This design was run with a modified .lib file in place of the original IHP SG13G2 PDK's. Gate delays, capacitances and power were changed (see the excerpt below), so these are not the results of the original IHP SG13G2. The PDK's .lef, .gds and wire RC files are unchanged.

[src/rtl/alu_pkg.sv]
// Shared definitions for the sequential ALU: op codes, FSM states and the
// multiply/divide mode select.
package alu_pkg;

  typedef enum logic [3:0] {
    OP_ADD = 4'd0,
    OP_SUB = 4'd1,
    OP_AND = 4'd2,
    OP_XOR = 4'd3,
    OP_SLL = 4'd4,
    OP_SRL = 4'd5,
    OP_SLE = 4'd6,
    OP_MUL = 4'd7,
    OP_OR  = 4'd8,
    OP_SRA = 4'd9,
    OP_SLT = 4'd10,
    OP_DIV = 4'd11
  } op_e;

  typedef enum logic [1:0] {
    IDLE,
    BUSY,
    DONE
  } state_e;

  typedef enum logic {
    MD_MUL = 1'b0,
    MD_DIV = 1'b1
  } md_mode_e;

  function automatic logic is_multicycle(input logic [3:0] op);
    return (op == OP_MUL) || (op == OP_DIV);
  endfunction

endpackage

[src/rtl/muldiv_iter.sv]
// Iterative unsigned shift-add multiplier / restoring divider, one bit per
// cycle. lo/hi present the result of the step being taken this cycle.
module muldiv_iter
  import alu_pkg::*;
#(
  parameter int DSIZE = 16
) (
  input  logic             clk,
  input  logic             rst,
  input  logic             start,
  input  logic             mode,
  input  logic [DSIZE-1:0] a,
  input  logic [DSIZE-1:0] b,
  output logic             done,
  output logic [DSIZE-1:0] lo,
  output logic [DSIZE-1:0] hi
);

  localparam int CW = $clog2(DSIZE);

  logic             r_busy;
  md_mode_e         r_mode;
  logic [CW-1:0]    r_cnt;
  logic [DSIZE-1:0] r_acc;
  logic [DSIZE-1:0] r_sr;
  logic [DSIZE-1:0] r_opb;

  logic [DSIZE:0]   w_sum;
  logic [DSIZE:0]   w_shl;
  logic [DSIZE:0]   w_dif;
  logic [DSIZE-1:0] w_acc_nx;
  logic [DSIZE-1:0] w_sr_nx;

  // A zero divisor never borrows, so the quotient fills with ones and the
  // remainder ends up holding the dividend without any special casing.
  always_comb begin
    w_sum = {1'b0, r_acc} + (r_sr[0] ? {1'b0, r_opb} : '0);
    w_shl = {r_acc, r_sr[DSIZE-1]};
    w_dif = w_shl - {1'b0, r_opb};
    if (r_mode == MD_MUL) begin
      w_acc_nx = w_sum[DSIZE:1];
      w_sr_nx  = {w_sum[0], r_sr[DSIZE-1:1]};
    end else if (!w_dif[DSIZE]) begin
      w_acc_nx = w_dif[DSIZE-1:0];
      w_sr_nx  = {r_sr[DSIZE-2:0], 1'b1};
    end else begin
      w_acc_nx = w_shl[DSIZE-1:0];
      w_sr_nx  = {r_sr[DSIZE-2:0], 1'b0};
    end
  end

  assign done = r_busy && (r_cnt == CW'(DSIZE - 1));
  assign lo   = w_sr_nx;
  assign hi   = w_acc_nx;

  always_ff @(posedge clk or posedge rst) begin
    if (rst) begin
      r_busy <= 1'b0;
      r_mode <= MD_MUL;
      r_cnt  <= '0;
      r_acc  <= '0;
      r_sr   <= '0;
      r_opb  <= '0;
    end else if (start) begin
      r_busy <= 1'b1;
      r_mode <= md_mode_e'(mode);
      r_cnt  <= '0;
      r_acc  <= '0;
      r_sr   <= a;
      r_opb  <= b;
    end else if (r_busy) begin
      r_acc <= w_acc_nx;
      r_sr  <= w_sr_nx;
      if (done) begin
        r_busy <= 1'b0;
        r_cnt  <= '0;
      end else begin
        r_cnt <= r_cnt + CW'(1);
      end
    end
  end

endmodule

[src/rtl/alu_seq.sv]
// Handshaked EX-stage ALU: registered single-cycle ops plus a fixed-latency
// iterative multiply/divide unit, with zero/overflow/divide-by-zero flags.
module alu_seq
  import alu_pkg::*;
#(
  parameter int DSIZE = 16
) (
  input  logic             clk,
  input  logic             rst,
  input  logic             in_valid,
  output logic             in_ready,
  input  logic [3:0]       op,
  input  logic [DSIZE-1:0] a,
  input  logic [DSIZE-1:0] b,
  output logic             out_valid,
  input  logic             out_ready,
  output logic [DSIZE-1:0] out,
  output logic [DSIZE-1:0] hi,
  output logic             zero,
  output logic             ovf,
  output logic             dz
);

  localparam int SHW = $clog2(DSIZE);
  localparam int MSB = DSIZE - 1;

  state_e           r_state;
  state_e           w_next;
  logic [DSIZE-1:0] r_out;
  logic [DSIZE-1:0] r_hi;
  logic             r_zero;
  logic             r_ovf;
  logic             r_dz;
  logic             r_dz_pend;

  op_e              w_op;
  logic             w_accept;
  logic             w_mc;
  logic             w_start;
  logic [SHW-1:0]   w_sh;
  logic [DSIZE-1:0] w_sum;
  logic [DSIZE-1:0] w_dif;
  logic [DSIZE-1:0] w_res;
  logic             w_ovf;
  logic             w_md_done;
  logic [DSIZE-1:0] w_md_lo;
  logic [DSIZE-1:0] w_md_hi;

  assign w_op = op_e'(op);
  assign w_sh = b[SHW-1:0];

  always_comb begin
    w_res = '0;
    w_ovf = 1'b0;
    w_sum = a + b;
    w_dif = a - b;
    case (w_op)
      OP_ADD: begin
        w_res = w_sum;
        w_ovf = (a[MSB] == b[MSB]) && (w_sum[MSB] != a[MSB]);
      end
      OP_SUB: begin
        w_res = w_dif;
        w_ovf = (a[MSB] != b[MSB]) && (w_dif[MSB] != a[MSB]);
      end
      OP_AND:  w_res = a & b;
      OP_OR:   w_res = a | b;
      OP_XOR:  w_res = a ^ b;
      OP_SLL:  w_res = a << w_sh;
      OP_SRL:  w_res = a >> w_sh;
      OP_SRA:  w_res = $signed(a) >>> w_sh;
      OP_SLE:  w_res = {{(DSIZE-1){1'b0}}, (a <= b)};
      OP_SLT:  w_res = {{(DSIZE-1){1'b0}}, ($signed(a) < $signed(b))};
      default: w_res = '0;
    endcase
  end

  always_comb begin
    in_ready = (r_state == IDLE) || ((r_state == DONE) && out_ready);
    w_accept = in_valid && in_ready;
    w_mc     = is_multicycle(op);
    w_start  = w_accept && w_mc;
    w_next   = r_state;
    case (r_state)
      IDLE: if (w_accept) w_next = w_mc ? BUSY : DONE;
      BUSY: if (w_md_done) w_next = DONE;
      DONE: begin
        if (w_accept)       w_next = w_mc ? BUSY : DONE;
        else if (out_ready) w_next = IDLE;
      end
      default: w_next = IDLE;
    endcase
  end

  muldiv_iter #(
    .DSIZE(DSIZE)
  ) u_muldiv (
    .clk  (clk),
    .rst  (rst),
    .start(w_start),
    .mode (w_op == OP_DIV),
    .a    (a),
    .b    (b),
    .done (w_md_done),
    .lo   (w_md_lo),
    .hi   (w_md_hi)
  );

  // Result registers only move on a 1-cycle accept or the final iteration,
  // so a stalled DONE result stays put while out_ready is low.
  always_ff @(posedge clk or posedge rst) begin
    if (rst) begin
      r_state   <= IDLE;
      r_out     <= '0;
      r_hi      <= '0;
      r_zero    <= 1'b0;
      r_ovf     <= 1'b0;
      r_dz      <= 1'b0;
      r_dz_pend <= 1'b0;
    end else begin
      r_state <= w_next;
      if (w_accept && !w_mc) begin
        r_out  <= w_res;
        r_hi   <= '0;
        r_zero <= (w_res == '0);
        r_ovf  <= w_ovf;
        r_dz   <= 1'b0;
      end else if (w_start) begin
        r_dz_pend <= (w_op == OP_DIV) && (b == '0);
      end else if ((r_state == BUSY) && w_md_done) begin
        r_out  <= w_md_lo;
        r_hi   <= w_md_hi;
        r_zero <= (w_md_lo == '0);
        r_ovf  <= 1'b0;
        r_dz   <= r_dz_pend;
      end
    end
  end

  assign out_valid = (r_state == DONE);
  assign out       = r_out;
  assign hi        = r_hi;
  assign zero      = r_zero;
  assign ovf       = r_ovf;
  assign dz        = r_dz;

endmodule

[config.mk]
export PLATFORM = ihp-sg13g2
export DESIGN_NAME = alu_seq
export DESIGN_NICKNAME = d
export VERILOG_FILES = /design/src/rtl/alu_pkg.sv /design/src/rtl/muldiv_iter.sv /design/src/rtl/alu_seq.sv
export SDC_FILE = /design/constraint.sdc
export NUM_CORES = 1
export LEC_CHECK = 0
export BUFFER_PORTS_ARGS = -buffer_cell sg13g2_buf_4
export CAP_MARGIN = 40
export CORE_MARGIN = 20
export CORE_UTILIZATION = 62
export CTS_CLUSTER_SIZE = 5
export DETAILED_ROUTE_END_ITERATION = 6
export LIB_FILES = /design/modified/sg13g2_stdcell_typ_1p20V_25C.lib
export PLACE_DENSITY = 0.94
export SLEW_MARGIN = 25
export SYNTH_ARGS = -nofsm -noshare
export SYNTH_HDL_FRONTEND = slang
export SYNTH_SLANG_ARGS = --single-unit
[constraint.sdc]
create_clock -name clk -period 3.6 [get_ports clk]
set_input_delay 0.18 -clock clk [delete_from_list [all_inputs] [get_ports clk]]
set_output_delay 0.18 -clock clk [all_outputs]
set_load 0.03 [all_outputs]
[ihp-sg13g2_excerpts/config.mk]
# Excerpt of ihp-sg13g2/config.mk
# A value set with ?= is a default, which the design's own settings replace.
export DONT_USE_CELLS += \
sg13g2_lgcp_1 \
sg13g2_sighold \
sg13g2_slgcp_1 \
sg13g2_dfrbp_2
export IO_PLACER_V ?= Metal2
export IO_PLACER_H ?= Metal3
export MIN_ROUTING_LAYER    ?= Metal2
export MAX_ROUTING_LAYER    ?= Metal5
[ihp-sg13g2_excerpts/tech.lef]
# Excerpt of ihp-sg13g2/lef/sg13g2_tech.lef
LAYER Metal1
  TYPE ROUTING ;
  DIRECTION HORIZONTAL ;
  PITCH 0.42 ;
  WIDTH 0.16 ;
END Metal1
LAYER Metal2
  TYPE ROUTING ;
  DIRECTION VERTICAL ;
  PITCH 0.48 ;
  WIDTH 0.20 ;
END Metal2
LAYER Metal3
  TYPE ROUTING ;
  DIRECTION HORIZONTAL ;
  PITCH 0.42 ;
  WIDTH 0.20 ;
END Metal3
LAYER Metal4
  TYPE ROUTING ;
  DIRECTION VERTICAL ;
  PITCH 0.48 ;
  WIDTH 0.20 ;
END Metal4
LAYER Metal5
  TYPE ROUTING ;
  DIRECTION HORIZONTAL ;
  PITCH 0.42 ;
  WIDTH 0.20 ;
END Metal5
# Excerpt of ihp-sg13g2/lef/sg13g2_stdcell.lef
SITE CoreSite
  CLASS CORE ;
  SIZE 0.48 BY 3.78 ;
END CoreSite
[ihp-sg13g2_excerpts/setRC.tcl]
# Excerpt of ihp-sg13g2/setRC.tcl
# kohm/um and pF/um, for estimates until the routed wires are extracted.
set_layer_rc -layer Metal2 -resistance 2.53519E-03 -capacitance 1.69121E-04
set_layer_rc -layer Metal3 -resistance 1.54329E-03 -capacitance 1.82832E-04
set_layer_rc -layer Metal4 -resistance 6.31424E-04 -capacitance 1.66454E-04
set_layer_rc -layer Metal5 -resistance 6.84051E-04 -capacitance 8.57431E-05
set_wire_rc -signal -resistance 2.07259E-03 -capacitance 1.73072E-04
set_wire_rc -clock -resistance 2.48603E-03 -capacitance 1.44812E-04
[ihp-sg13g2_excerpts/modified/cells.lib]
/* modified .lib (not the original values) */
/* An excerpt, not the whole library; the values are the modified ones that the flow read. It holds,
   for a selection of cell families, the type with the most instances after synthesis of the first
   run. Some cells of the worst setup path after synthesis of the first run are included. Delay
   tables are given for some arcs of that path, cut to the rows and columns near its slews and
   loads. Where several tables fit an arc's edges, the slowest sets its delay; tables that set no
   delay on this path are left out. The other tables are samples, cut to their first index points.
   Everything else is left out. */
/* /design/modified/sg13g2_stdcell_typ_1p20V_25C.lib (modified) */
library (sg13g2_stdcell_typ_1p20V_25C) {
  delay_model : table_lookup;
  capacitive_load_unit (1,pf);
  leakage_power_unit : "1pW";
  time_unit : "1ns";
  voltage_unit : "1V";
  nom_voltage : 1.2;
  power_lut_template (POWER_7x7ds1) {
    variable_1 : input_transition_time;
    variable_2 : total_output_net_capacitance;
  }
  lu_table_template (TIMING_DELAY_7x7ds1) {
    variable_1 : input_net_transition;
    variable_2 : total_output_net_capacitance;
  }
  power_lut_template (passive_POWER_7x1ds1) {
    variable_1 : input_transition_time;
  }
  cell (sg13g2_a21oi_1) {
    area : 9.072;
    cell_leakage_power : 153.399;
    pin (Y) {
      direction : "output";
      function : "!((A1*A2)+B1)";
    }
    pin (A1) {
      direction : "input";
      capacitance : 0.00271253;
    }
    pin (A2) {
      direction : "input";
      capacitance : 0.00274454;
    }
    pin (B1) {
      direction : "input";
      capacitance : 0.00259046;
    }
  }
  cell (sg13g2_a22oi_1) {
    area : 10.8486;
    pin (Y) {
      direction : "output";
      function : "!((A1*A2)+(B1*B2))";
      timing () {
        related_pin : "B2";
        timing_sense : negative_unate;
        timing_type : combinational;
        when : "(A1 * !A2)";
        cell_rise (TIMING_DELAY_7x7ds1) {
          index_1 ("0.0186, 0.0966");
          index_2 ("0.001, 0.0234");
          values ( \
            "0.0723377, 0.268312", \
            "0.113543, 0.320646" \
          );
        }
      }
    }
    pin (A1) {
      direction : "input";
      capacitance : 0.00279325;
    }
    pin (A2) {
      direction : "input";
      capacitance : 0.00278612;
    }
    pin (B1) {
      direction : "input";
      capacitance : 0.00273408;
    }
    pin (B2) {
      direction : "input";
      capacitance : 0.00271385;
    }
  }
  cell (sg13g2_and2_1) {
    area : 9.072;
    cell_leakage_power : 249.074;
    pin (X) {
      direction : "output";
      function : "(A*B)";
    }
    pin (A) {
      direction : "input";
      capacitance : 0.00205947;
    }
    pin (B) {
      direction : "input";
      capacitance : 0.00205426;
    }
  }
  cell (sg13g2_and4_1) {
    area : 14.5152;
    pin (X) {
      direction : "output";
      function : "(A*B*C*D)";
      timing () {
        related_pin : "C";
        timing_sense : positive_unate;
        timing_type : combinational;
        cell_rise (TIMING_DELAY_7x7ds1) {
          index_1 ("0.0186, 0.0966");
          index_2 ("0.001, 0.0234, 0.039");
          values ( \
            "0.189948, 0.306449, 0.369617", \
            "0.229579, 0.346485, 0.410099" \
          );
        }
      }
    }
    pin (A) {
      direction : "input";
      capacitance : 0.00191951;
    }
    pin (B) {
      direction : "input";
      capacitance : 0.00202159;
    }
    pin (C) {
      direction : "input";
      capacitance : 0.00201786;
    }
    pin (D) {
      direction : "input";
      capacitance : 0.00202431;
    }
  }
  cell (sg13g2_buf_1) {
    area : 7.2576;
    cell_leakage_power : 187.539;
    pin (X) {
      direction : "output";
      function : "A";
    }
    pin (A) {
      direction : "input";
      capacitance : 0.00181071;
    }
  }
  cell (sg13g2_buf_16) {
    area : 45.36;
    pin (X) {
      direction : "output";
      function : "A";
      timing () {
        related_pin : "A";
        timing_sense : positive_unate;
        timing_type : combinational;
        cell_rise (TIMING_DELAY_7x7ds1) {
          index_1 ("0.0186, 0.0966");
          index_2 ("0.001, 0.3744");
          values ( \
            "0.0716411, 0.166326", \
            "0.119821, 0.216033" \
          );
        }
      }
    }
    pin (A) {
      direction : "input";
      capacitance : 0.0136399;
    }
  }
  cell (sg13g2_dfrbpq_1) {
    area : 48.9888;
    cell_leakage_power : 541.147;
    pin (Q) {
      direction : "output";
      function : "IQ";
      timing () {
        related_pin : "CLK";
        timing_sense : non_unate;
        timing_type : rising_edge;
        cell_rise (TIMING_DELAY_7x7ds1) {
          index_1 ("0.0186, 0.0966, 0.174");
          index_2 ("0.001, 0.0234");
          values ( \
            "0.140681, 0.1994", \
            "0.174495, 0.233732", \
            "0.197597, 0.256725" \
          );
        }
      }
    }
    pin (CLK) {
      direction : "input";
      capacitance : 0.00324053;
      internal_power () {
        rise_power (passive_POWER_7x1ds1) {
          index_1 ("0.0186, 0.0966, 0.174");
          values ( \
            "0.0154655, 0.0149247, 0.0149617" \
          );
        }
      }
    }
    pin (D) {
      direction : "input";
      capacitance : 0.00166096;
    }
    pin (RESET_B) {
      direction : "input";
      capacitance : 0.00595139;
    }
    ff (IQ,IQN) {
      clear : "RESET_B'";
      clocked_on : "CLK";
      next_state : "D";
    }
  }
  cell (sg13g2_inv_1) {
    area : 5.4432;
    cell_leakage_power : 123.486;
    pin (Y) {
      direction : "output";
      function : "!(A)";
      timing () {
        related_pin : "A";
        timing_sense : negative_unate;
        timing_type : combinational;
        cell_rise (TIMING_DELAY_7x7ds1) {
          index_1 ("0.0186, 0.0966, 0.174");
          index_2 ("0.001, 0.0234, 0.039");
          values ( \
            "0.0312583, 0.129043, 0.194768", \
            "0.0605468, 0.193616, 0.26196", \
            "0.0751781, 0.244766, 0.32108" \
          );
        }
      }
    }
    pin (A) {
      direction : "input";
      capacitance : 0.00263805;
    }
  }
  cell (sg13g2_mux2_1) {
    area : 18.144;
    cell_leakage_power : 285.753;
    pin (X) {
      direction : "output";
      function : "(!S*A0)+(S*A1)";
      internal_power () {
        related_pin : "S";
        rise_power (POWER_7x7ds1) {
          index_1 ("0.0186, 0.0966");
          index_2 ("0.001, 0.0234");
          values ( \
            "0.00998445, 0.0104031", \
            "0.00988397, 0.0102814" \
          );
        }
      }
    }
    pin (A0) {
      direction : "input";
      capacitance : 0.00283616;
    }
    pin (A1) {
      direction : "input";
      capacitance : 0.0029423;
    }
    pin (S) {
      direction : "input";
      capacitance : 0.00515132;
    }
  }
  cell (sg13g2_mux4_1) {
    area : 38.1024;
    pin (X) {
      direction : "output";
      function : "(A0*(!S0*!S1))+(A1*(S0*!S1))+(A2*(!S0*S1))+(A3*(S0*S1))";
      timing () {
        related_pin : "S0";
        timing_sense : negative_unate;
        timing_type : combinational;
        when : "(A2 * !A3 * S1)";
        cell_fall (TIMING_DELAY_7x7ds1) {
          index_1 ("0.0966, 0.174");
          index_2 ("0.001, 0.0234");
          values ( \
            "0.328199, 0.441323", \
            "0.363559, 0.47656" \
          );
        }
      }
    }
    pin (A0) {
      direction : "input";
      capacitance : 0.00283805;
    }
    pin (A1) {
      direction : "input";
      capacitance : 0.00281493;
    }
    pin (A2) {
      direction : "input";
      capacitance : 0.00283667;
    }
    pin (A3) {
      direction : "input";
      capacitance : 0.00289967;
    }
    pin (S0) {
      direction : "input";
      capacitance : 0.00841376;
    }
    pin (S1) {
      direction : "input";
      capacitance : 0.00511841;
    }
  }
  cell (sg13g2_nand2_1) {
    area : 7.2576;
    cell_leakage_power : 110.494;
    pin (Y) {
      direction : "output";
      function : "!(A*B)";
    }
    pin (A) {
      direction : "input";
      capacitance : 0.00314566;
    }
    pin (B) {
      direction : "input";
      capacitance : 0.00324615;
    }
  }
  cell (sg13g2_nand2b_1) {
    area : 9.072;
    pin (Y) {
      direction : "output";
      function : "!(!A_N*B)";
      timing () {
        related_pin : "A_N";
        timing_sense : positive_unate;
        timing_type : combinational;
        cell_rise (TIMING_DELAY_7x7ds1) {
          index_1 ("0.0186, 0.0966, 0.174");
          index_2 ("0.001, 0.0234, 0.039");
          values ( \
            "0.087511, 0.197506, 0.270621", \
            "0.143541, 0.254495, 0.327924", \
            "0.178878, 0.290847, 0.36416" \
          );
        }
      }
    }
    pin (A_N) {
      direction : "input";
      capacitance : 0.00244398;
    }
    pin (B) {
      direction : "input";
      capacitance : 0.00329765;
    }
  }
  cell (sg13g2_nor2_1) {
    area : 7.2576;
    cell_leakage_power : 105.313;
    pin (Y) {
      direction : "output";
      function : "!(A+B)";
      timing () {
        related_pin : "B";
        timing_sense : negative_unate;
        timing_type : combinational;
        cell_rise (TIMING_DELAY_7x7ds1) {
          index_1 ("0.0186, 0.0966, 0.174");
          index_2 ("0.001, 0.0234, 0.039");
          values ( \
            "0.0460768, 0.218249, 0.33537", \
            "0.0758138, 0.264144, 0.381395", \
            "0.0918765, 0.307384, 0.426308" \
          );
        }
      }
    }
    pin (A) {
      direction : "input";
      capacitance : 0.00255417;
    }
    pin (B) {
      direction : "input";
      capacitance : 0.00245201;
    }
  }
  cell (sg13g2_o21ai_1) {
    area : 9.072;
    cell_leakage_power : 255.813;
    pin (Y) {
      direction : "output";
      function : "!((A1+A2)*B1)";
      timing () {
        related_pin : "A1";
        timing_sense : negative_unate;
        timing_type : combinational;
        cell_rise (TIMING_DELAY_7x7ds1) {
          index_1 ("0.0186, 0.0966, 0.174");
          index_2 ("0.001, 0.0234, 0.039");
          values ( \
            "0.102936, 0.344386, 0.509715", \
            "0.146836, 0.394289, 0.560055", \
            "0.175381, 0.436998, 0.60337" \
          );
        }
      }
      internal_power () {
        related_pin : "B1";
        rise_power (POWER_7x7ds1) {
          index_1 ("0.0186, 0.0966");
          index_2 ("0.001, 0.0234");
          values ( \
            "0.00141543, 0.00184466", \
            "0.00128725, 0.0016474" \
          );
        }
      }
    }
    pin (A1) {
      direction : "input";
      capacitance : 0.00262981;
    }
    pin (A2) {
      direction : "input";
      capacitance : 0.00260567;
    }
    pin (B1) {
      direction : "input";
      capacitance : 0.00250351;
    }
  }
  cell (sg13g2_or2_1) {
    area : 9.072;
    cell_leakage_power : 209.109;
    pin (X) {
      direction : "output";
      function : "(A+B)";
      timing () {
        related_pin : "A";
        timing_sense : positive_unate;
        timing_type : combinational;
        cell_rise (TIMING_DELAY_7x7ds1) {
          index_1 ("0.0186, 0.0966");
          index_2 ("0.001, 0.0234, 0.039");
          values ( \
            "0.0569304, 0.123564, 0.167432", \
            "0.0944657, 0.161628, 0.205549" \
          );
        }
      }
    }
    pin (A) {
      direction : "input";
      capacitance : 0.00281437;
    }
    pin (B) {
      direction : "input";
      capacitance : 0.00261872;
    }
  }
  cell (sg13g2_xnor2_1) {
    area : 14.5152;
    cell_leakage_power : 294.098;
    pin (Y) {
      direction : "output";
      function : "!(A^B)";
      timing () {
        related_pin : "A";
        timing_sense : non_unate;
        timing_type : combinational;
        cell_rise (TIMING_DELAY_7x7ds1) {
          index_1 ("0.0186, 0.0966, 0.174");
          index_2 ("0.001, 0.0234, 0.039");
          values ( \
            "0.0761545, 0.260981, 0.386886", \
            "0.114713, 0.306016, 0.432431", \
            "0.138666, 0.344914, 0.47242" \
          );
        }
      }
    }
    pin (A) {
      direction : "input";
      capacitance : 0.00590288;
    }
    pin (B) {
      direction : "input";
      capacitance : 0.00534273;
    }
  }
}
The following results are with the modified .lib, not the original.
# [Cells and area after synthesis of the first run, for the excerpt's cell types]
[synth_cell_usage] cell="o21ai_1" count=188 area_um2=1705.5
[synth_cell_usage] cell="nand2_1" count=170 area_um2=1233.8
[synth_cell_usage] cell="buf_1" count=124 area_um2=899.9
[synth_cell_usage] cell="nor2_1" count=113 area_um2=820.1
[synth_cell_usage] cell="a21oi_1" count=107 area_um2=970.7
[synth_cell_usage] cell="dfrbpq_1" count=92 area_um2=4507.0
[synth_cell_usage] cell="mux2_1" count=78 area_um2=1415.2
[synth_cell_usage] cell="a22oi_1" count=57 area_um2=618.4
[synth_cell_usage] cell="xnor2_1" count=53 area_um2=769.3
[synth_cell_usage] cell="inv_1" count=51 area_um2=277.6
[synth_cell_usage] cell="nand2b_1" count=48 area_um2=435.5
[synth_cell_usage] cell="and2_1" count=37 area_um2=335.7
[synth_cell_usage] cell="or2_1" count=25 area_um2=226.8
[synth_cell_usage] cell="mux4_1" count=13 area_um2=495.3
[synth_cell_usage] cell="and4_1" count=8 area_um2=116.1
[synth_cell_usage] cell="buf_16" count=2 area_um2=90.7
[synth_cell_usage] cell="other types (20)" count=317 area_um2=3616.1
[synth_cell_usage] cell="all cells" count=1483 area_um2=18533.8

# [Worst setup path after synthesis of the first run, arc by arc]
# No wires, ideal clock.
[synth_launch] path_type="input port to flip-flop" port_arrival_ns=0.1800
[synth_path_arcs] cell="buf_16" arc="A->X" edges="rise->rise" in_slew_ns=0.0000 load_cap_pF=0.0274 cell_delay_ns=0.0668 out_arrival_ns=0.2468
[synth_path_arcs] cell="buf_2" arc="A->X" edges="rise->rise" in_slew_ns=0.0256 load_cap_pF=0.0439 cell_delay_ns=0.1602 out_arrival_ns=0.4070
[synth_path_arcs] cell="buf_2" arc="A->X" edges="rise->rise" in_slew_ns=0.1261 load_cap_pF=0.0671 cell_delay_ns=0.2598 out_arrival_ns=0.6669
[synth_path_arcs] cell="buf_2" arc="A->X" edges="rise->rise" in_slew_ns=0.1864 load_cap_pF=0.0551 cell_delay_ns=0.2627 out_arrival_ns=0.9296
[synth_path_arcs] cell="mux4_1" arc="S0->X" edges="rise->fall" in_slew_ns=0.1566 load_cap_pF=0.0027 cell_delay_ns=0.3640 out_arrival_ns=1.2936
[synth_path_arcs] cell="a22oi_1" arc="B2->Y" edges="fall->rise" in_slew_ns=0.0544 load_cap_pF=0.0026 cell_delay_ns=0.1053 out_arrival_ns=1.3989
[synth_path_arcs] cell="a21o_1" arc="A2->X" edges="rise->rise" in_slew_ns=0.1090 load_cap_pF=0.0034 cell_delay_ns=0.1915 out_arrival_ns=1.5904
[synth_path_arcs] cell="nand4_1" arc="B->Y" edges="rise->fall" in_slew_ns=0.0507 load_cap_pF=0.0055 cell_delay_ns=0.1986 out_arrival_ns=1.7890
[synth_path_arcs] cell="nor2_1" arc="B->Y" edges="fall->rise" in_slew_ns=0.1696 load_cap_pF=0.0020 cell_delay_ns=0.1010 out_arrival_ns=1.8900
[synth_path_arcs] cell="and4_1" arc="C->X" edges="rise->rise" in_slew_ns=0.0826 load_cap_pF=0.0021 cell_delay_ns=0.2280 out_arrival_ns=2.1180
[synth_path_arcs] cell="and4_1" arc="D->X" edges="rise->rise" in_slew_ns=0.0549 load_cap_pF=0.0020 cell_delay_ns=0.2192 out_arrival_ns=2.3372
[synth_path_arcs] cell="and4_1" arc="C->X" edges="rise->rise" in_slew_ns=0.0548 load_cap_pF=0.0020 cell_delay_ns=0.2138 out_arrival_ns=2.5511
[synth_path_arcs] cell="and4_1" arc="C->X" edges="rise->rise" in_slew_ns=0.0548 load_cap_pF=0.0025 cell_delay_ns=0.2160 out_arrival_ns=2.7671
[synth_path_arcs] cell="nand2b_1" arc="A_N->Y" edges="rise->rise" in_slew_ns=0.0574 load_cap_pF=0.0016 cell_delay_ns=0.1186 out_arrival_ns=2.8857
[synth_capture] arrival_time_ns=2.8857 required_ns=3.4834 slack_ns=0.5977

The following results are with the modified .lib, not the original.
==> results of run 1 <==
[cells by family (layout without fill, tap and decap cells)]
kind of cell | Yosys count | in the layout | share of synthesized area [%]
AND/OR/NAND/NOR | 581 | 581 | 27.0
buffers and inverters | 218 | 350 | 9.24
AO/OA/AOI/OAI | 421 | 421 | 22.9
flip-flops | 92 | 92 | 24.3
XOR/XNOR | 80 | 80 | 6.27
multiplexers | 91 | 91 | 10.3
[per-layer routing]
layer | vias up | track usage [%] | wire [um]
Metal1 | 5512 | - | -
Metal2 | 5542 | 36.9 | 22500
Metal3 | 1080 | 18.9 | 18900
Metal4 | 33 | 2.28 | 7340
Metal5 | - | 0 | 163
[worst paths after layout]
kind                                        start            endpoint  slack, ns  depth (start not counted)
worst max-delay path            u_muldiv.r_opb[1]              hi[14]       0.15                         14
worst min-delay path                        b[13]  u_muldiv.r_opb[13]       0.07                          3
worst max register to register  u_muldiv.r_opb[1]              hi[14]       0.15                         14
worst min register to register              hi[6]               hi[6]       0.31                          2
max in group asynchronous                     rst    u_muldiv.r_sr[6]       2.37                          5
min in group asynchronous                     rst     u_muldiv.r_busy       0.28                          2
[cell usage after synthesis (2+ instances only)]
library cell / n
a21o_1: 31
a21oi_1: 107
a221oi_1: 37
a22oi_1: 57
and2_1: 37
and3_1: 5
and4_1: 8
buf_1: 124
buf_16: 2
buf_2: 30
buf_4: 6
buf_8: 3
dfrbpq_1: 92
inv_1: 51
inv_2: 2
mux2_1: 78
mux4_1: 13
nand2_1: 170
nand2b_1: 48
nand3_1: 38
nand3b_1: 22
nand4_1: 18
nor2_1: 113
nor2b_1: 39
nor3_1: 33
nor4_1: 15
o21ai_1: 188
or2_1: 25
or3_1: 3
or4_1: 4
xnor2_1: 53
xor2_1: 27
[state kept, by name, indices dropped and copies added, names as in the netlist]
signal,cells
hi,16
out,16
u_muldiv.r_acc,16
u_muldiv.r_opb,16
u_muldiv.r_sr,16
u_muldiv.r_cnt,4
r_state,2
dz,1
ovf,1
r_dz_pend,1
u_muldiv.r_busy,1
u_muldiv.r_mode,1
zero,1
[area by class of cell]
| cell class | instances | area [um2] | share of cell area, % |
|---|---|---|---|
| Clock buffer | 21 | 807 | 3.94 |
| Inverter | 53 | 292 | 1.42 |
| Multi-Input combinational cell | 1173 | 12300 | 60.1 |
| Sequential cell | 92 | 4510 | 22.0 |
| Timing Repair Buffer | 276 | 2580 | 12.6 |
[worst max-delay path: stages, from the launching register on]
cell and delay, ns:
dfrbpq_1 0.24, a22oi_1 0.22, o21ai_1 0.27, buf_1 0.20, a21o_1 0.22, a221oi_1 0.25
buf_2 0.20, or4_1 0.15, nand4_1 0.24, a22oi_1 0.26, mux2_1 0.29, nor2b_1 0.13
mux2_1 0.27, nor3_1 0.24, o21ai_1 0.15
[per-stage QoR]
step / std cells / TNS (ns) / worst slack (ns) / hold WS, ns
2_1_floorplan: 1483 / 0 / 0.491 / 0.291
3_3_place_gp: 1576 / 0 / 0.129 / 0.306
3_5_place_dp: 1576 / 0 / 0.00784 / 0.309
4_1_cts: 1599 / 0 / 0.110 / 0.0477
5_1_grt: 1615 / -0.915 / -0.0844 / 0.0730
6_report: 1615 / 0 / 0.151 / 0.0662
[power breakdown]
part / internal [W] / switching [W] / total, W
registers: 0.00253 / 0.000222 / 0.00275
logic: 0.00125 / 0.00156 / 0.00281
clock network: 0.000890 / 0.000317 / 0.00121
total: 0.00467 / 0.00210 / 0.00677
[repair_timing]
item                                    4_1_cts  5_1_grt
setup buffers                                 2       16
gates resized for setup                       0        3
endpoints found under the setup margin       16       32
cloned                                        0        0
pin swaps                                     1       15
hold endpoints to repair                      0        0
==> results.md, run 1 <==
* Cell area after synthesis at around 19000 um2
* # DRC at 0
* Port Buffers at 76
* Final Util at 69.9%
* Fin. max-slew vios at 0
* Maximum buffer depth of the clock tree at 2
* Leakage at ~920 nW
* Tot Pwr at a little under 0.007 W
* Worst clock skew at ~0.0088 ns
* Share of layout cells above drive strength 1 at approximately 7%
* Pin count of the biggest net entering global routing at 17
* Worst Setup Start Kind: flip-flop
* Syn_nets at around 1500
* Dpl cell area at about 20000 um2
* Area grow syn2layout at 10.6%
* TritonRoute pass-1 iters at 5
* Antenna-violating nets left at 0
* Yosys top cell area share at ~24%
* Slew margin rel. at a little under 80%
* Initial antenna violation count at 0
* Hold buffer count at CTS at 0
* Vias at around 12000
* Max-Cap Viols at 0
* RD Place Congestion at ~0.53
* Post-synthesis sequential area ratio at ~24%
* CTS Buf Count at 17
* Post-DP HPWL at approximately 39000 um
* Crit path time final at approximately 3.4 ns
* Row count at 45
* Htree depth at 4
* Reg clk slew, reported paths at 0.04 ns
* Worst Hold Class: primary input to flip-flop
* Routed length per instance at a little over 30 um
* Final hold vios at 0
* First-pass GRT wire length at 73500 um
* Failing checks: max-fanout violations
* Avg Inst Size Synth at around 12 um2
* Cells after synthesis at approximately 1500
* Drt initial violations at around 1400
* GR Util All Layers at roughly 14%
* Worst skew pair latency at roughly 0.36 ns
* Fill count at between 1000 and 1500
* Worst Max-Slew Pin Slew at 0.564 ns
* Die area at 45300 um2
* Status: finished, violations left
* Worst Path Required at approximately 3.8 ns
* Critical Path Fanout Max at 8
* Die W at between 200 and 250 um
* Max IR drop VDD at between 0.006 and 0.007 V
* Nets at between 1500 and 2000
* Core Box Area at approximately 29000 um2
* Power Dens Cells at roughly 330 nW/um2
* Top cell type by total area after synthesis: dfrbpq_1
* Fmax at ~290 MHz
* Tcrit/Tclk final at 95.8%
* Synth cell types at 36
* Ys Warns at 1
* CTS Root Cell: buf_8
* Critical path class: flip-flop to flip-flop
* Most common cell after layout, fill and taps aside: buf_1
* Critical path arrival at approximately 3.7 ns
* Most frequent cells in the layout: buf_1 (191), o21ai_1 (188), nand2_1 (170)
* Final WL at a little under 50000 um
* Num Clock Sinks at 92
* Die Y-Extent at between 200 and 250 um
* GRT overflow at 0
* Vias per inst at 7.53
* Synth Register Bits at 92
* Non-Filler Cell Area, Final at roughly 21000 um2
* Vias in the first global route at approximately 11000
* Crit end category: flip-flop
* Synth Flop Type: dfrbpq_1
* Initial cell density of the core at between 60% and 70%
* CTS tree: done
* Final setup vio count at 0
* # diodes at 0
* Tap Count at 0
* Synth area leaders: dfrbpq_1 (24%), o21ai_1 (9.2%), mux2_1 (7.6%)
* Max-fanout violation count at 1
* Io pins at between 70 and 80
No activity file was read; power rests on OpenSTA's default activity.
==> run 2: changes to the inputs <==
--- a/config.mk
+++ b/config.mk
@@ -13,6 +13,7 @@
 export DETAILED_ROUTE_END_ITERATION = 6
 export LIB_FILES = /design/modified/sg13g2_stdcell_typ_1p20V_25C.lib
 export PLACE_DENSITY = 0.94
+export SETUP_SLACK_MARGIN = 0.4
 export SLEW_MARGIN = 25
 export SYNTH_ARGS = -nofsm -noshare
 export SYNTH_HDL_FRONTEND = slang
The following results are with the modified .lib, not the original.
==> run 2 against run 1 <==
  * The flow still finishes with violations (max-fanout violations)
  * Non-clock buffer count increased by 48
  * Routed wire length increased by 5.6%
  * Via count rose by 3.5%
  * Cell area increased by 3.1%
  * Combinational power grew 12%
  * Total power up 5.4%
  * Final cell count rose by 3.0%
  * Die area is the same
==> results.md, run 2 (synthesis results as in run 1) <==
* Reg2Reg Depth at 17 (+3)
* Worst Max-Slew Pin Slew at 0.595 ns (+0.0301 ns)
* CP cell instances: buf_1 -> a22oi_1 -> o21ai_1 -> buf_2 -> buf_2 -> a21o_1 -> a221oi_1 -> buf_2 -> or4_1 -> buf_1 -> nand3_1 -> o21ai_1 -> xnor2_1 -> nand2_1 -> o21ai_1 -> buf_2 -> o21ai_1
* Worst Path Required at 3.82 ns (about the same)
* Max-fanout violation count at 1 (unchanged)
* Fin. max-slew vios at 0 (unchanged)
* Vias at 12600 (+3.5%)
* CTS tree: done
* Int Power at 0.00487 W (+4.3%)
* Metal3 wire len at 19400 um (+2.5%)
* Final setup margin at 0.280 ns (+0.129 ns)
* R2R Setup Slk at 0.28 ns (+0.13 ns)
* Routed length per instance at 31.1 um (+2.5%)
* Max-Cap Viols at 0 (unchanged)
* Critical Path End: u_muldiv.r_acc[11]
* Setup TNS at 0 ns (unchanged)
* Crit end category: flip-flop
* Crit path depth at 17 (+3)
* GR Util All Layers at 14.1% (+0.14 points)
* Failing checks: max-fanout violations
* Most common cell after layout, fill and taps aside: buf_1
* Max IR drop VDD at 0.00691 V (+15%)
* Nets at 1701 (+2.9%)
* Max incr delay on CP at 0.35 ns (+0.06 ns)
* Row count at 45 (unchanged)
* Final setup vio count at 0 (unchanged)
* FF/Latch Area at 4520 um2 (+0.28%)
* Buf+Inv Stages, Crit Path at 6 (+4)
* Critical path arrival at 3.54 ns (-0.14 ns)
* Status: finished, violations left
* Final hold vios at 0 (unchanged)
* Psw at 0.00227 W (+7.8%)
* Crit path time final at 3.32 ns (-0.129 ns)
* Post-DP HPWL at 38700 um (unchanged)
* RR Endpoint: u_muldiv.r_acc[11]
* Fmax at 301 MHz (+3.9%)
* Setup crit start: u_muldiv.r_opb[0]
* Initial antenna violation count at 0 (unchanged)
* Worst skew pair latency at 0.36 ns (about the same)
* Vias per inst at 7.57 (+0.47%)
* Initial cell density of the core at 63.2% (unchanged)
* Drt initial violations at 1517 (+9.2%)
* GRT overflow at 0 (unchanged)
* Area grow syn2layout at 14.0%
* Final WL at 51700 um (+5.6%)
* Die area at 45300 um2 (unchanged)
* Sequential power share at 38.8% (-1.8 points)
* Power share of the clock group at 17.0% (-0.8 points)
* Htree depth at 4 (unchanged)
* Antenna-violating nets left at 0 (unchanged)
* Net Sw Frac at 31.8% (+0.70 points)
* Metal4 WL at 8780 um (+20%)
* Worst Setup Start Kind: flip-flop
* Worst R2R Start: u_muldiv.r_opb[0]
* Fill count at 1318 (-5.6%)
* Worst clock skew at 0.00854 ns (-0.000253 ns)
* Leakage at 896 nW (-2.4%)
* TritonRoute pass-1 iters at 5 (unchanged)
* Port Buffers at 76 (unchanged)
* Critical Path Fanout Max at 5 (-3)
* Slew margin rel. at 76.3% (-1.2 points)
* # diodes at 0 (unchanged)
* Worst Hold Class: primary input to flip-flop
* Vias in the first global route at 10800 (+0.85%)
* Most frequent cells in the layout: buf_1 (220), o21ai_1 (188), nand2_1 (166)
* CTS Buf Count at 17 (unchanged)
* Routed Metal2 length at 23200 um (+3.2%)
* Maximum buffer depth of the clock tree at 2 (unchanged)
* CTS Root Cell: buf_8
* DP Worst Slack at 0.00784 ns (unchanged)
* Reg clk slew, reported paths at 0.04 ns (about the same)
* RD Place Congestion at 0.534 (unchanged)
* Combinational share of power at 44.2% (+2.7 points)
* CP top delay family: compound AO/OA/AOI/OAI gates
* # DRC at 0 (unchanged)
* Num Clock Sinks at 92 (unchanged)
* RSZ-0062 raised after global routing: yes
* First-pass GRT wire length at 74200 um (+0.93%)
* Core Box Area at 29300 um2 (unchanged)
* Slowest CP cell: nand3_1
* Power Dens Cells at 338 nW/um2 (+2.3%)
* Io pins at 77 (unchanged)
* Share of layout cells above drive strength 1 at 10.5% (+3.5 points)
* Footprint of the multi-input gates at 12500 um2 (+1.5%)
* Tap Count at 0 (unchanged)
* Tcrit/Tclk final at 92.2% (-3.6 points)
* Critical path class: flip-flop to flip-flop
* Die Y-Extent at 213 um (unchanged)
* Pin count of the biggest net entering global routing at 17 (unchanged)
* Final Util at 72.1% (+2.1 points)
* Die W at 213 um (unchanged)
## run 2: cell types whose count changed in the layout (fill, tap and decap cells not counted), sizes merged
cell | previous run | this run
buf | 297 | 345
## run 2: repair_timing
item	in CTS	in global routing
setup endpoints to repair	35	36
gates cloned	0	0
pin swaps	15	55
endpoints found under the hold margin	0	0
hold buffers	0	0
setup buffers	17	49
gates resized for setup	5	57
## run 2: power by group through the flow
stage	sequential, W	clock (W)	combinational (W)
after floorplan	0.00267	0	0.00208
after global placement	0.00274	0	0.00249
after detailed placement	0.00276	0	0.00260
after CTS	0.00274	0.00121	0.00271
after global routing	0.00279	0.00126	0.00338
final	0.00277	0.00121	0.00315
## run 2: how the worst min path moves through the flow
stage	startpoint	end	slack, ns	cells past startpoint
6_report	b[13]	u_muldiv.r_opb[13]	0.07	3
5_1_grt	b[13]	u_muldiv.r_opb[13]	0.1	3
4_1_cts	b[13]	u_muldiv.r_opb[13]	0.05	3
3_5_place_dp	hi[6]	hi[6]	0.31	2
3_3_place_gp	hi[6]	hi[6]	0.31	2
2_1_floorplan	r_dz_pend	r_dz_pend	0.29	2
## run 2: worst min-delay path: cells and delay by family
family / cells / cell delay, ns
buffers and inverters: 1 / 0.08
AO/OA/AOI/OAI: 1 / 0.07
AND/OR/NAND/NOR: 1 / 0.06
## run 2: layout make-up
class | count | share of cell area (%)
multi-input combinational | 1173 | 59.2
clock buffer | 21 | 3.82
sequential | 92 | 21.4
inverter | 53 | 1.38
timing repair buffer | 324 | 14.2
## run 2: per-layer routing
layer   vias up  part of all wire (%)  GRT usage, %
Metal1     5603                     -             -
Metal2     5665                    45          37.2
Metal3     1265                    38          19.0
Metal4       55                    17          2.45
Metal5        -                  0.52             0
## run 2: stage by stage
step                      power [W]  std cells  hold WS (ns)  cell area, um2
after CTS                   0.00666       1614        0.0477           20500
after floorplan             0.00475       1483         0.291           18500
after global routing        0.00743       1663        0.0967           21100
after detailed placement    0.00536       1576         0.309           19500
after global placement      0.00524       1576         0.306           19500
final                       0.00714       1663        0.0724           21100
==> run 3: changes to the inputs <==
--- a/config.mk
+++ b/config.mk
@@ -5,6 +5,7 @@
 export SDC_FILE = /design/constraint.sdc
 export NUM_CORES = 1
 export LEC_CHECK = 0
+export ABC_AREA = 1
 export BUFFER_PORTS_ARGS = -buffer_cell sg13g2_buf_4
 export CAP_MARGIN = 40
 export CORE_MARGIN = 20
The following results are with the modified .lib, not the original.
==> run 3 against run 2 <==
  * The flow still finishes with violations (max-fanout violations)
  * Combinational power decreased by 31%
  * Sequential cell count stayed put
  * Count of clock-buffer cells in the layout unchanged
  * First-iteration DRC count fell by 9.6%
  * Register-to-register slack hardly changed
  * Total power down 16%
==> results.md, run 3 <==
* Status: finished, violations left
* Failing checks: max-fanout violations
* Post-synthesis sequential area ratio at 27.4% (+3.1 points)
* DP Worst Slack at 0.194 ns (+0.186 ns)
* Yosys top cell area share at 27.4% (+3.1 points)
* RSZ-0062 raised after global routing: yes
* Power share of the clock group at 20.0% (+3.0 points)
* Worst Hold Class: primary input to flip-flop
* Setup TNS at 0 ns (unchanged)
* Max-Cap Viols at 0 (unchanged)
* CTS Root Cell: buf_8
* Drt initial violations at 1371 (-9.6%)
* Final WL at 44700 um (-13%)
* Die area at 41200 um2 (-9.1%)
* CTS tree: done
* Post-DP HPWL at 34800 um (-9.9%)
* Synth cell types at 36 (unchanged)
* Syn_nets at 1514 (-0.59%)
* Top post-synthesis cells by count: nor2_1 (362), inv_1 (157), nand2_1 (129)
* Hold buffer count at CTS at 0 (unchanged)
* Worst skew pair latency at 0.36 ns (about the same)
* Worst clock skew at 0.00357 ns (-0.00497 ns)
* Crit end category: flip-flop
* Tcrit/Tclk final at 92.1% (-0.15 points)
* Final setup margin at 0.285 ns (+0.00528 ns)
* Non-Filler Cell Area, Final at 18800 um2 (-11%)
* Cell area after synthesis at 16500 um2 (-11%)
* Net Sw Frac at 28.5% (-3.3 points)
* Pin count of the biggest net entering global routing at 17 (unchanged)
* Worst Path Required at 3.86 ns (+0.04 ns)
* Max IR drop VDD at 0.0103 V (+49%)
* Synth area leaders: dfrbpq_1 (27%), nor2_1 (16%), a21oi_1 (6.9%)
* Slew margin rel. at 78.7% (+2.4 points)
* Fmax at 302 MHz (+0.16%)
* Crit path time final at 3.31 ns (-0.00528 ns)
* Share of layout cells above drive strength 1 at 16.2% (+5.7 points)
* Metal4 WL at 7040 um (-20%)
* Top cell type by total area after synthesis: dfrbpq_1
* Final hold vios at 0 (unchanged)
* Ys Warns at 1 (unchanged)
* Int Power at 0.00430 W (-12%)
* Avg Inst Size Synth at 11.2 um2 (-11%)
* Maximum buffer depth of the clock tree at 2 (unchanged)
* Critical path arrival at 3.57 ns (+0.03 ns)
* Footprint of the multi-input gates at 10300 um2 (-18%)
* FF/Latch Area at 4520 um2 (about the same)
* GR Util All Layers at 13.4% (-0.65 points)
* Initial cell density of the core at 63.7% (+0.51 points)
* Worst Setup Start Kind: flip-flop
* Synth Flop Type: dfrbpq_1
* Area grow syn2layout at 14.1%
* Final setup vio count at 0 (unchanged)
* Combinational share of power at 35.8% (-8.4 points)
* TritonRoute pass-1 iters at 5 (unchanged)
* Most common cell after layout, fill and taps aside: nor2_1
* Synth Register Bits at 92 (unchanged)
* Routed length per instance at 27.5 um (-11%)
* Power Dens Cells at 320 nW/um2 (-5.2%)
* First-pass GRT wire length at 65200 um (-12%)
* Num Clock Sinks at 92 (unchanged)
* Nets at 1663 (-2.2%)
* Metal3 wire len at 16900 um (-13%)
* Htree depth at 4 (unchanged)
* Leakage at 763 nW (-15%)
* Routed Metal2 length at 20500 um (-11%)
* Io pins at 77 (unchanged)
* RD Place Congestion at 0.603 (+13%)
* Antenna-violating nets left at 0 (unchanged)
* GRT overflow at 0 (unchanged)
* Die W at 203 um (-4.7%)
* Critical Path Fanout Max at 5 (unchanged)
* Critical path class: flip-flop to flip-flop
* Dpl cell area at 17400 um2 (-11%)
* Cells after synthesis at 1474 (-0.61%)
* Vias in the first global route at 9825 (-8.8%)
* CTS Buf Count at 17 (unchanged)
* # DRC at 0 (unchanged)
* Worst Max-Slew Pin Slew at 0.534 ns (-0.0609 ns)
* Die Y-Extent at 203 um (-4.7%)
* Psw at 0.00172 W (-24%)
* # diodes at 0 (unchanged)
* Fill count at 1181 (-10%)
* Tot Pwr at 0.00602 W (-16%)
* Core Box Area at 25800 um2 (-12%)
* Initial antenna violation count at 0 (unchanged)
* Count leader, synth: nor2_1
* Tap Count at 0 (unchanged)
* Port Buffers at 76 (unchanged)
* Max-fanout violation count at 1 (unchanged)
* Row count at 42 (-6.7%)
* Most frequent cells in the layout: nor2_1 (352), inv_1 (156), nand2_1 (125), buf_1 (125), a21oi_1 (120)
* Reg clk slew, reported paths at 0.04 ns (about the same)
* Vias per inst at 6.91 (-8.7%)
* Sequential power share at 44.2% (+5.4 points)
* Fin. max-slew vios at 0 (unchanged)
* Vias at 11200 (-11%)
## run 3: timing repair
| action | 4_1_cts | 5_1_grt |
|---|---|---|
| resized for setup | 3 | 55 |
| endpoints found under the setup margin | 17 | 35 |
| pin swaps | 1 | 24 |
| setup buffers | 4 | 35 |
## run 3: final cells by class
type / count / area share [%]
Timing Repair Buffer: 211 / 11.5
Sequential cell: 92 / 24.0
Inverter: 173 / 5.42
Clock buffer: 21 / 4.30
Multi-Input combinational cell: 1128 / 54.7
## run 3: routing by layer
metal | GRT usage, % | part of all wire [%]
Metal5 | 0 | 0.61
Metal4 | 2.16 | 16
Metal3 | 18.7 | 38
Metal2 | 35.0 | 46
## run 3: critical path, cell delays in order, from the launching register on
cell	delay, ns
dfrbpq_2	0.19
inv_4	0.06
nand2_2	0.08
a21oi_2	0.13
nor2b_2	0.12
nor3_2	0.10
nor3_2	0.16
nor2b_2	0.08
nor3_2	0.17
nor2b_2	0.09
nor3_2	0.16
nor2b_2	0.08
nor3_2	0.13
nor2b_2	0.08
nor2b_2	0.09
nor2b_2	0.07
nor3_2	0.17
nor2b_2	0.09
nor2b_2	0.08
nor2b_1	0.08
nor2_2	0.15
buf_2	0.19
nor3_1	0.07
nor3_1	0.22
nor2b_2	0.14
nor2b_1	0.14
or2_1	0.10
## run 3: worst paths after layout
kind | startpoint | to | depth (start not counted) | slack [ns]
min in group asynchronous | rst | hi[6] | 2 | 0.41
hold reg to reg | hi[11] | hi[11] | 2 | 0.33
setup reg to reg | u_muldiv.r_sr[15] | hi[0] | 26 | 0.29
setup / recovery | u_muldiv.r_sr[15] | hi[0] | 26 | 0.29
hold / removal | b[14] | u_muldiv.r_opb[14] | 3 | 0.11
max in group asynchronous | rst | out[9] | 5 | 2.07
## run 3: metrics by stage
step	std cells	hold WS [ns]	utilization [%]
3_5_place_dp	1565	0.316	67.5
4_1_cts	1590	0.0872	70.7
3_3_place_gp	1565	0.314	67.5
2_1_floorplan	1474	0.297	-
5_1_grt	1625	0.0874	72.8
6_report	1625	0.115	72.8
## run 3: power by group through the flow
stage / registers (W) / clock network (W) / logic, W
finish: 0.00266 / 0.00120 / 0.00216
global placement: 0.00265 / 0 / 0.00176
CTS: 0.00264 / 0.00121 / 0.00187
floorplan: 0.00262 / 0 / 0.00140
global route: 0.00268 / 0.00124 / 0.00232
detailed placement: 0.00266 / 0 / 0.00182
## run 3: cells by family after synthesis
kind of cell / after synthesis / synth area share, %
xor gates and xnor gates: 27 / 2.38
muxes: 2 / 0.220
AOI/OAI and AO/OA: 272 / 15.8
and+or+nand+nor: 827 / 43.0
buffers and inverters: 254 / 11.2
DFF: 92 / 27.4
